--- config.mk ---
export PLATFORM = ihp-sg13g2
export DESIGN_NAME = instr_sequencer_flat
export DESIGN_NICKNAME = d
export VERILOG_FILES = /design/src/rtl/instr_sequencer_if.sv /design/src/rtl/instr_sequencer.sv /design/src/flat_wrapper.sv
export SDC_FILE = /design/constraint.sdc
export NUM_CORES = 1
export LEC_CHECK = 0
export BUFFER_PORTS_ARGS = -buffer_cell sg13g2_buf_4
export CAP_MARGIN = 10
export CELL_PAD_IN_SITES_DETAIL_PLACEMENT = 1
export CELL_PAD_IN_SITES_GLOBAL_PLACEMENT = 2
export CORE_MARGIN = 18
export CORE_UTILIZATION = 36
export CTS_CLUSTER_SIZE = 8
export DETAILED_ROUTE_END_ITERATION = 10
export HOLD_SLACK_MARGIN = 0.06
export PLACE_DENSITY_LB_ADDON = 0.08
export SLEW_MARGIN = 20
export SYNTH_ARGS = -nofsm -noshare
export SYNTH_HDL_FRONTEND = slang
export SYNTH_SLANG_ARGS = --single-unit
--- constraint.sdc ---
create_clock -name clock -period 3.5 [get_ports clock]
set_input_delay 0.7 -clock clock [delete_from_list [all_inputs] [get_ports clock]]
set_output_delay 0.7 -clock clock [all_outputs]
set_load 0.02 [all_outputs]
--- src/rtl/instr_sequencer_if.sv ---
// Memory-side handshake bundle for the instruction sequencer.
// The master modport is the sequencer. The slave modport is the
// instruction/data memory that answers its requests.
interface instr_sequencer_if;
    logic        imem_req;
    logic        imem_ack;
    logic [23:0] imem_data;
    logic        dmem_req;
    logic        dmem_ack;

    modport master (
        output imem_req,
        input  imem_ack,
        input  imem_data,
        output dmem_req,
        input  dmem_ack
    );

    modport slave (
        input  imem_req,
        output imem_ack,
        output imem_data,
        input  dmem_req,
        output dmem_ack
    );
endinterface

--- src/rtl/instr_sequencer.sv ---
// Multi-cycle instruction sequencer.
// The FSM walks FETCH/DECODE/EXECUTE/MEMORY/WRITEBACK for each instruction
// until the all-ones HALT word is decoded.
// Every output is a register. The request strobes are loaded from the
// next-state value, so each one is high exactly while the FSM sits in its
// matching state.
module instr_sequencer (
    input  logic                      clock,
    input  logic                      reset,
    input  logic                      start,
    instr_sequencer_if.master         mem,
    output logic [15:0]               pc,
    output logic [23:0]               ir,
    input  logic                      branch_cond,
    input  logic [15:0]               branch_target,
    output logic                      wb_en,
    output logic                      halted,
    output logic [2:0]                state,
    output logic [15:0]               retired
);

    typedef enum logic [2:0] {
        S_IDLE      = 3'd0,
        S_FETCH     = 3'd1,
        S_DECODE    = 3'd2,
        S_EXECUTE   = 3'd3,
        S_MEMORY    = 3'd4,
        S_WRITEBACK = 3'd5,
        S_HALT      = 3'd6
    } state_t;

    localparam logic [23:0] HALT_WORD = 24'hFFFFFF;

    state_t cur_state;
    state_t nxt_state;
    logic   retire_now;
    logic   take_branch;
    logic   fetch_done;

    assign state      = cur_state;
    assign fetch_done = (cur_state == S_FETCH) && mem.imem_ack;

    // Next-state decode plus the retire and branch-taken decisions for this cycle.
    always_comb begin
        nxt_state   = cur_state;
        retire_now  = 1'b0;
        take_branch = 1'b0;
        case (cur_state)
            S_IDLE: begin
                if (start) nxt_state = S_FETCH;
                else       nxt_state = S_IDLE;
            end
            S_FETCH: begin
                if (mem.imem_ack) nxt_state = S_DECODE;
                else              nxt_state = S_FETCH;
            end
            S_DECODE: begin
                if (ir == HALT_WORD) begin
                    // The HALT instruction itself counts as retired.
                    nxt_state  = S_HALT;
                    retire_now = 1'b1;
                end else begin
                    nxt_state = S_EXECUTE;
                end
            end
            S_EXECUTE: begin
                case (ir[23:22])
                    2'b10: nxt_state = S_MEMORY;
                    2'b11: begin
                        nxt_state   = S_FETCH;
                        retire_now  = 1'b1;
                        take_branch = branch_cond;
                    end
                    default: nxt_state = S_WRITEBACK;
                endcase
            end
            S_MEMORY: begin
                if (mem.dmem_ack) begin
                    if (ir[0]) begin
                        // A store completes here and never writes back.
                        nxt_state  = S_FETCH;
                        retire_now = 1'b1;
                    end else begin
                        nxt_state = S_WRITEBACK;
                    end
                end else begin
                    nxt_state = S_MEMORY;
                end
            end
            S_WRITEBACK: begin
                nxt_state  = S_FETCH;
                retire_now = 1'b1;
            end
            S_HALT: begin
                nxt_state = S_HALT;
            end
            default: begin
                // The unused encoding recovers to IDLE.
                nxt_state = S_IDLE;
            end
        endcase
    end

    // State register, program counter, instruction latch, retire count and registered strobes.
    always_ff @(posedge clock) begin
        if (reset) begin
            cur_state    <= S_IDLE;
            pc           <= 16'd0;
            ir           <= 24'd0;
            retired      <= 16'd0;
            mem.imem_req <= 1'b0;
            mem.dmem_req <= 1'b0;
            wb_en        <= 1'b0;
            halted       <= 1'b0;
        end else begin
            cur_state    <= nxt_state;
            mem.imem_req <= (nxt_state == S_FETCH);
            mem.dmem_req <= (nxt_state == S_MEMORY);
            wb_en        <= (nxt_state == S_WRITEBACK);
            halted       <= (nxt_state == S_HALT);
            if (fetch_done) begin
                ir <= mem.imem_data;
                pc <= pc + 16'd1;
            end else if (take_branch) begin
                pc <= branch_target;
            end else begin
                pc <= pc;
            end
            if (retire_now) retired <= retired + 16'd1;
            else            retired <= retired;
        end
    end

endmodule

--- src/flat_wrapper.sv ---
// flat-port wrapper written by rule: the top's interface ports become plain ports
module instr_sequencer_flat 
  (clock, reset, start, pc, ir, branch_cond, branch_target, wb_en, halted, state, retired, mem_imem_req, mem_imem_ack, mem_imem_data, mem_dmem_req, mem_dmem_ack);
  instr_sequencer_if mem_i ();
  input  logic clock;
  input  logic reset;
  input  logic start;
  output logic [15:0] pc;
  output logic [23:0] ir;
  input  logic branch_cond;
  input  logic [15:0] branch_target;
  output logic wb_en;
  output logic halted;
  output logic [2:0] state;
  output logic [15:0] retired;
  output wire logic [$bits(mem_i.imem_req)-1:0] mem_imem_req;
  input wire logic [$bits(mem_i.imem_ack)-1:0] mem_imem_ack;
  input wire logic [$bits(mem_i.imem_data)-1:0] mem_imem_data;
  output wire logic [$bits(mem_i.dmem_req)-1:0] mem_dmem_req;
  input wire logic [$bits(mem_i.dmem_ack)-1:0] mem_dmem_ack;
  assign mem_imem_req = mem_i.imem_req;
  assign mem_i.imem_ack = mem_imem_ack;
  assign mem_i.imem_data = mem_imem_data;
  assign mem_dmem_req = mem_i.dmem_req;
  assign mem_i.dmem_ack = mem_dmem_ack;
  instr_sequencer u_core (.clock(clock), .reset(reset), .start(start), .mem(mem_i), .pc(pc), .ir(ir), .branch_cond(branch_cond), .branch_target(branch_target), .wb_en(wb_en), .halted(halted), .state(state), .retired(retired));
endmodule
==> run summary, run 1 <==
Post-DP HPWL: 12500 microns
Well tap count: 0
Register Area: 0.00309 sq mm
Crit-path slowest cell: a221oi_1
I/O pins: 109
Wire length per cell: 27.3 microns
Count leader, synth: nand2_1
Clock buffer count from CTS: 17
Layout Area Growth over Synthesis: 39.7%
Synth warn: 1
Simple-gate portion of the synthesized area: 0.282
Worst setup EP type: flip-flop
Die height: 166 microns
Setup CP Type: flip-flop to flip-flop
Average size of a mapped cell: 15.9 sq um
First-pass GRT wire length: 24600 microns
Mux contribution to synthesized area: 0.0150
Synthesized area: 0.00605 sq mm
Final hold violation count: 0
Worst Path Required: 3.70 ns
Area fraction of the dominant cell type after synthesis: 0.510
Sequential element share of the synthesized area: 0.510
Post-synthesis register bit count: 63
Core Area: 0.0166 sq mm
CTS tree: built
Share of cells above drive strength 1: 0.229
Tcrit/Tclk final: 0.488
Die area: 0.0274 sq mm
H-tree depth: 4
Slew Limit Fails: 0
Hold_buf cts: 0
Slew Limit Headroom: 0.803
DRC Markers: 0
Highest Clock Rate: 0.585 GHz
Post-CTS resize count: 0
Pins over their fanout limit: 1
Status: complete, but fails checks
CP bufs+invs: 2
Final setup skew: 0.00495 ns
Count of maximum capacitance violations: 0
Worst Path Max Fanout: 8
Pwr Total: 1700 uW
Congestion Overflow GR: 0
Complex-gate fraction of the synthesized area: 0.149
Die Span X: 166 microns
RSZ-0062 raised after global routing: no
Worst skew pair latency: 0.34 ns
Clock root buffer: buf_4
IO Port Bufs: 108
Crit path arrival time: 1.91 ns
Starting Density: 0.365
Antenna-violating nets left: 0
Fin crit period: 1.71 ns
Commonest cells post-synth: nand2_1, dfrbpq_1, a21oi_1
Pleak: 0.507 uW
Setup repair bufs after CTS: 0
Total wire length: 15600 microns
Synth cell types: 30
CP delay by family, top: simple AND/OR/NAND/NOR gates
Ant diodes: 0
Top cells by area, synth: dfrbpq_1, a21oi_1, nand2_1, o21ai_1, nand4_1
Setup Viol. Count Final: 0
Via count: 3282
Pre-antenna DRT Iters: 4
Number of global-route vias before repair: 3560
CTS clk-pin slew, worst paths: 0.03 ns
Worst IR Drop VDD: 0.00286 V
GRT Total Usage: 0.0787
Hold WC Path Type: flip-flop to flip-flop
Synth area leader: dfrbpq_1
Area occupied by multi-input gates: 0.00270 sq mm
Crit-path cells: nand4_1, nor4_2, a221oi_1, buf_1, buf_1, or3_1, a21oi_1
Setup TNS: 0 ns
Placer Congestion: 0.510
WHS: 0.318 ns
CTS Buffer Depth: 2
Failing checks: fanout limit
Post-Syn Instances: 380
Xor-xnor portion of the synthesized cell area: 0
Largest net degree at the start of global routing: 17
Placement Rows: 34
Slowest stage delay, CP: 0.27 ns
Final #Nets: 620
Fillers: 1154
Main synth FF type: dfrbpq_1
Via-to-Cell Ratio: 5.73
CP most frequent cell: buf_1
Tightest Pin Transition: 0.494 ns
Main combinational cell family by area after synthesis: simple AND/OR/NAND/NOR gates
PwrDens: 201 mW/mm^2
Initial DRC count: 164
CTS sink cnt: 63
Initial antenna violation count: 0
Startpoint Class: flip-flop
state kept, by name, indices dropped and copies added (netlist names):
name                 count
u_core.ir               24
u_core.halted            1
u_core.state             3
u_core.mem.dmem_req      1
u_core.wb_en             1
u_core.pc               16
u_core.mem.imem_req      1
u_core.retired          16
layout by cell type, fill, tap and decap left out, types with 14 or more instances in the layout:
master,instances
buf_4,109
nand2_1,69
dfrbpq_1,63
tiehi,63
a21oi_1,56
buf_1,28
nor2_1,25
o21ai_1,23
nand4_1,17
buf_8,16
nand3_1,15
or3_1,14
layout make-up:
type	count	share of cell area
Clock inverter	1	0.000644
Sequential cell	63	0.365
Tie cell	63	0.0541
Multi-Input combinational cell	285	0.319
Clock buffer	17	0.0464
Timing Repair Buffer	136	0.209
Inverter	8	0.00515
tightest hold or removal path: stages (launching register included):
cell and delay [ns]:
dfrbpq_1 0.19, nand2_1 0.04, a21oi_1 0.05
through the flow:
| step | setup slack, ns | util | instances | area, sq um |
|---|---|---|---|---|
| floorplan | 1.92 | - | 442 | 6500 |
| global placement | 1.56 | 0.485 | 555 | 8060 |
| CTS | 1.80 | 0.509 | 573 | 8450 |
| finish | 1.79 | 0.509 | 573 | 8450 |
| detailed placement | 1.47 | 0.485 | 555 | 8060 |
| global route | 1.64 | 0.509 | 573 | 8450 |
report_power, final:
group	switching [uW]	internal [uW]	total, uW
Sequential	11.7	1000	1010
Clock	205	345	550
Combinational	74.3	63.2	138
Total	291	1410	1700
cell families after synthesis:
| kind of cell | Yosys count |
|---|---|
| simple gates | 186 |
| mux | 5 |
| flops | 63 |
| compound gates | 94 |
| other cells | 1 |
| buf+inv | 31 |
worst paths after layout:
check / startpoint / to / slack, ns / depth (start not counted)
worst max-delay path: u_core.ir[4]$_SDFFE_PP0P_ / u_core.retired[6]$_SDFFE_PP0P_ / 1.79 / 7
worst min-delay path: u_core.ir[14]$_SDFFE_PP0P_ / u_core.ir[14]$_SDFFE_PP0P_ / 0.32 / 2
worst max register to register: u_core.ir[4]$_SDFFE_PP0P_ / u_core.retired[6]$_SDFFE_PP0P_ / 1.79 / 7
worst min register to register: u_core.ir[14]$_SDFFE_PP0P_ / u_core.ir[14]$_SDFFE_PP0P_ / 0.32 / 2
per-layer routing:
| metal | up-vias | wire length [microns] | GRT usage |
|---|---|---|---|
| Metal5 | - | 0 | 0 |
| Metal4 | 0 | 162 | 0.000330 |
| Metal3 | 45 | 6550 | 0.118 |
| Metal2 | 1511 | 8920 | 0.208 |
| Metal1 | 1726 | - | - |
No activity file was read; power rests on OpenSTA's default activity.
==> inputs of run 2 (changes only) <==
--- a/config.mk
+++ b/config.mk
@@ -5,12 +5,13 @@
 export SDC_FILE = /design/constraint.sdc
 export NUM_CORES = 1
 export LEC_CHECK = 0
+export ABC_AREA = 1
 export BUFFER_PORTS_ARGS = -buffer_cell sg13g2_buf_4
 export CAP_MARGIN = 10
 export CELL_PAD_IN_SITES_DETAIL_PLACEMENT = 1
 export CELL_PAD_IN_SITES_GLOBAL_PLACEMENT = 2
 export CORE_MARGIN = 18
-export CORE_UTILIZATION = 36
+export CORE_UTILIZATION = 29
 export CTS_CLUSTER_SIZE = 8
 export DETAILED_ROUTE_END_ITERATION = 10
 export HOLD_SLACK_MARGIN = 0.06
==> constraint.sdc (replaced) <==
create_clock -name clock -period 1.4 [get_ports clock]
set_input_delay 0.28 -clock clock [delete_from_list [all_inputs] [get_ports clock]]
set_output_delay 0.28 -clock clock [all_outputs]
set_load 0.02 [all_outputs]
==> run summary, run 2 <==
Status: complete, but fails checks (unchanged)
Failing checks: fanout limit, setup timing (was fanout limit)
Ant diodes: 0 (unchanged)
Pwr Total: 5640 uW (was 1700 uW)
Wl on Metal2: 9010 microns (was 8920 microns)
Antenna-violating nets left: 0 (unchanged)
Detail Route Metal3 WL: 6540 microns (was 6550 microns)
Switching power share of the total: 0.182 (was 0.171)
Sequential Power Share: 0.464 (was 0.595)
Worst IR Drop VDD: 0.0134 V (was 0.00286 V)
Commonest cells after routing, fill and taps aside: buf_4, buf_1, tiehi (was buf_4, nand2_1, dfrbpq_1, tiehi, a21oi_1)
Clock root buffer: buf_8 (was buf_4)
Synthesized area: 0.00590 sq mm (was 0.00605 sq mm)
Clk pwr share: 0.447 (was 0.324)
Clock buffer count from CTS: 17 (unchanged)
Tcrit/Tclk final: 1.04 (was 0.488)
Largest register FFs: 24 (unchanged)
Slew Limit Headroom: 0.912 (was 0.803)
Initial antenna violation count: 0 (unchanged)
Post-Syn Instances: 390 (was 380)
CTS Buffer Depth: 2 (unchanged)
Die area: 0.0319 sq mm (was 0.0274 sq mm)
Largest net degree at the start of global routing: 17 (unchanged)
Final hold violation count: 0 (unchanged)
Setup CP Type: flip-flop to flip-flop (unchanged)
Share of cells above drive strength 1: 0.307 (was 0.229)
Via count: 3293 (was 3282)
Pins over their fanout limit: 1 (unchanged)
Biggest regs: u_core.ir x24, u_core.pc x16, u_core.retired x16 (unchanged)
Metal4 routed WL: 65 microns (was 162 microns)
CTS tree: built (unchanged)
Die Span X: 179 microns (was 166 microns)
RSZ-0062 raised after global routing: yes (was no)
Internal power: 4610 uW (was 1410 uW)
I/O pins: 109 (unchanged)
CTS clk-pin slew, worst paths: 0.03 ns (about the same)
Pleak: 0.650 uW (was 0.507 uW)
Hold WC Path Type: input pin to flip-flop (was flip-flop to flip-flop)
Register Area: 0.00310 sq mm (was 0.00309 sq mm)
Setup Viol. Count Final: 15 (was 0)
Worst skew pair latency: 0.29 ns (was 0.34 ns)
Top cells by area, synth: dfrbpq_1, a21oi_1, nand2_1, inv_1, o21ai_1 (was dfrbpq_1, a21oi_1, nand2_1, o21ai_1, nand4_1)
Count of maximum capacitance violations: 0 (unchanged)
Startpoint Class: flip-flop (unchanged)
Fillers: 1419 (was 1154)
Worst Path Required: 1.57 ns (was 3.70 ns)
Setup ws final: -0.0539 ns (was 1.79 ns)
Synth warn: 1 (unchanged)
Logic pwr share: 0.090 (was 0.081)
Well tap count: 0 (unchanged)
Starting Density: 0.297 (was 0.365)
Tightest Pin Transition: 0.221 ns (was 0.494 ns)
Placer Congestion: 0.480 (was 0.510)
NetSw: 1030 uW (was 291 uW)
Final setup skew: 0.00392 ns (was 0.00495 ns)
Area fraction of the dominant cell type after synthesis: 0.523 (was 0.510)
Synth cell types: 26 (was 30)
GRT Total Usage: 0.0672 (was 0.0787)
PwrDens: 592 mW/mm^2 (was 201 mW/mm^2)
Wire length per cell: 23.7 microns (was 27.3 microns)
Fin crit period: 1.45 ns (was 1.71 ns)
Number of global-route vias before repair: 3572 (was 3560)
Core Area: 0.0199 sq mm (was 0.0166 sq mm)
CTS sink cnt: 63 (unchanged)
Post-synthesis register bit count: 63 (unchanged)
Synth area leader: dfrbpq_1 (unchanged)
Largest register by flop count: u_core.ir (unchanged)
Count leader, synth: dfrbpq_1 (was nand2_1)
Congestion Overflow GR: 0 (unchanged)
Average size of a mapped cell: 15.1 sq um (was 15.9 sq um)
DRC Markers: 0 (unchanged)
Placement Rows: 37 (was 34)
Sequential element share of the synthesized area: 0.523 (was 0.510)
Worst setup EP type: flip-flop (unchanged)
Crit path arrival time: 1.62 ns (was 1.91 ns)
IO Port Bufs: 108 (unchanged)
Pre-antenna DRT Iters: 4 (unchanged)
Via-to-Cell Ratio: 5.00 (was 5.73)
Fin util: 0.479 (was 0.509)
WHS: 0.148 ns (was 0.318 ns)
Commonest non-fill, non-tap cell in the layout: buf_4 (unchanged)
First-pass GRT wire length: 23700 microns (was 24600 microns)
Layout Area Growth over Synthesis: 61.4% (was 39.7%)
Area occupied by multi-input gates: 0.00249 sq mm (was 0.00270 sq mm)
Worst Path Max Fanout: 8 (unchanged)
Final #Nets: 693 (was 620)
Post-DP HPWL: 12500 microns (about the same)
Initial DRC count: 119 (was 164)
Commonest cells post-synth: dfrbpq_1, inv_1, nand2_1 (was nand2_1, dfrbpq_1, a21oi_1)
Highest Clock Rate: 0.688 GHz (was 0.585 GHz)
Die height: 179 microns (was 166 microns)
Main synth FF type: dfrbpq_1 (unchanged)
Total wire length: 15600 microns (about the same)
Slew Limit Fails: 0 (unchanged)
H-tree depth: 4 (unchanged)
run 2: final timing paths:
kind,from,to,slack (ns),cells past startpoint
max,u_core.ir[10]$_SDFFE_PP0P_,u_core.retired[13]$_SDFFE_PP0P_,-0.05,10
min,reset,u_core.retired[3]$_SDFFE_PP0P_,0.15,2
max reg2reg,u_core.ir[10]$_SDFFE_PP0P_,u_core.retired[13]$_SDFFE_PP0P_,-0.05,10
min reg2reg,u_core.ir[0]$_SDFFE_PP0P_,u_core.ir[0]$_SDFFE_PP0P_,0.31,2
run 2: cell families (layout without fill, tap and decap cells):
family                    Yosys count  after routing  share of synthesized area
xor gates and xnor gates           14             14                     0.0345
other                               1             63                    0.00123
AOI/OAI and AO/OA                 105            105                      0.174
DFF                                63             63                      0.523
and+or+nand+nor                   130            130                      0.190
buffers and inverters              77            284                     0.0769
run 2: layout make-up:
class	count	share of cell area
inverters	60	0.0368
flip-flops and latches	63	0.326
clock buffers	30	0.0886
repair buffers	193	0.238
clock inverters	1	0.000572
tie cells	63	0.0480
multi-input cells	249	0.262
run 2: what timing repair did:
action                     4_1_cts  5_1_grt
setup endpoints to repair       20       38
pin swaps                        0       20
resized for setup                9       43
hold buffers                     0        0
setup buffers                    3        6
run 2: layer usage:
metal / GRT usage / part of all wire / vias to the layer above
Metal1: - / - / 1812
Metal2: 0.173 / 0.58 / 1465
Metal3: 0.104 / 0.42 / 16
Metal4: 0 / 0.0042 / 0
Metal5: 0 / 0 / -
run 2: worst max-delay path, stage by stage (launching register included):
cell	delay (ns)
dfrbpq_1	0.19
inv_2	0.04
nor4_2	0.14
nand3_1	0.11
nor4_2	0.18
nand3_1	0.12
nand2b_2	0.14
nand2_2	0.14
buf_8	0.13
nand2_1	0.08
a21oi_2	0.07
run 2: power by group through the flow:
stage / clock [uW] / combinational, uW / sequential [uW]
6_report: 2520 / 505 / 2610
5_1_grt: 2650 / 564 / 2620
4_1_cts: 2570 / 500 / 2610
3_5_place_dp: 0 / 494 / 2630
3_3_place_gp: 0 / 490 / 2630
2_1_floorplan: 0 / 166 / 2680
run 2: stage by stage:
step	cells	TNS (ns)	setup slack [ns]	area, sq um
detailed placement	619	-1.82	-0.127	8390
global placement	619	-0.441	-0.0412	8390
floorplan	452	-0.120	-0.0530	6360
global route	659	-3.53	-0.208	9520
CTS	653	-0.0172	-0.0102	9310
finish	659	-0.351	-0.0539	9520
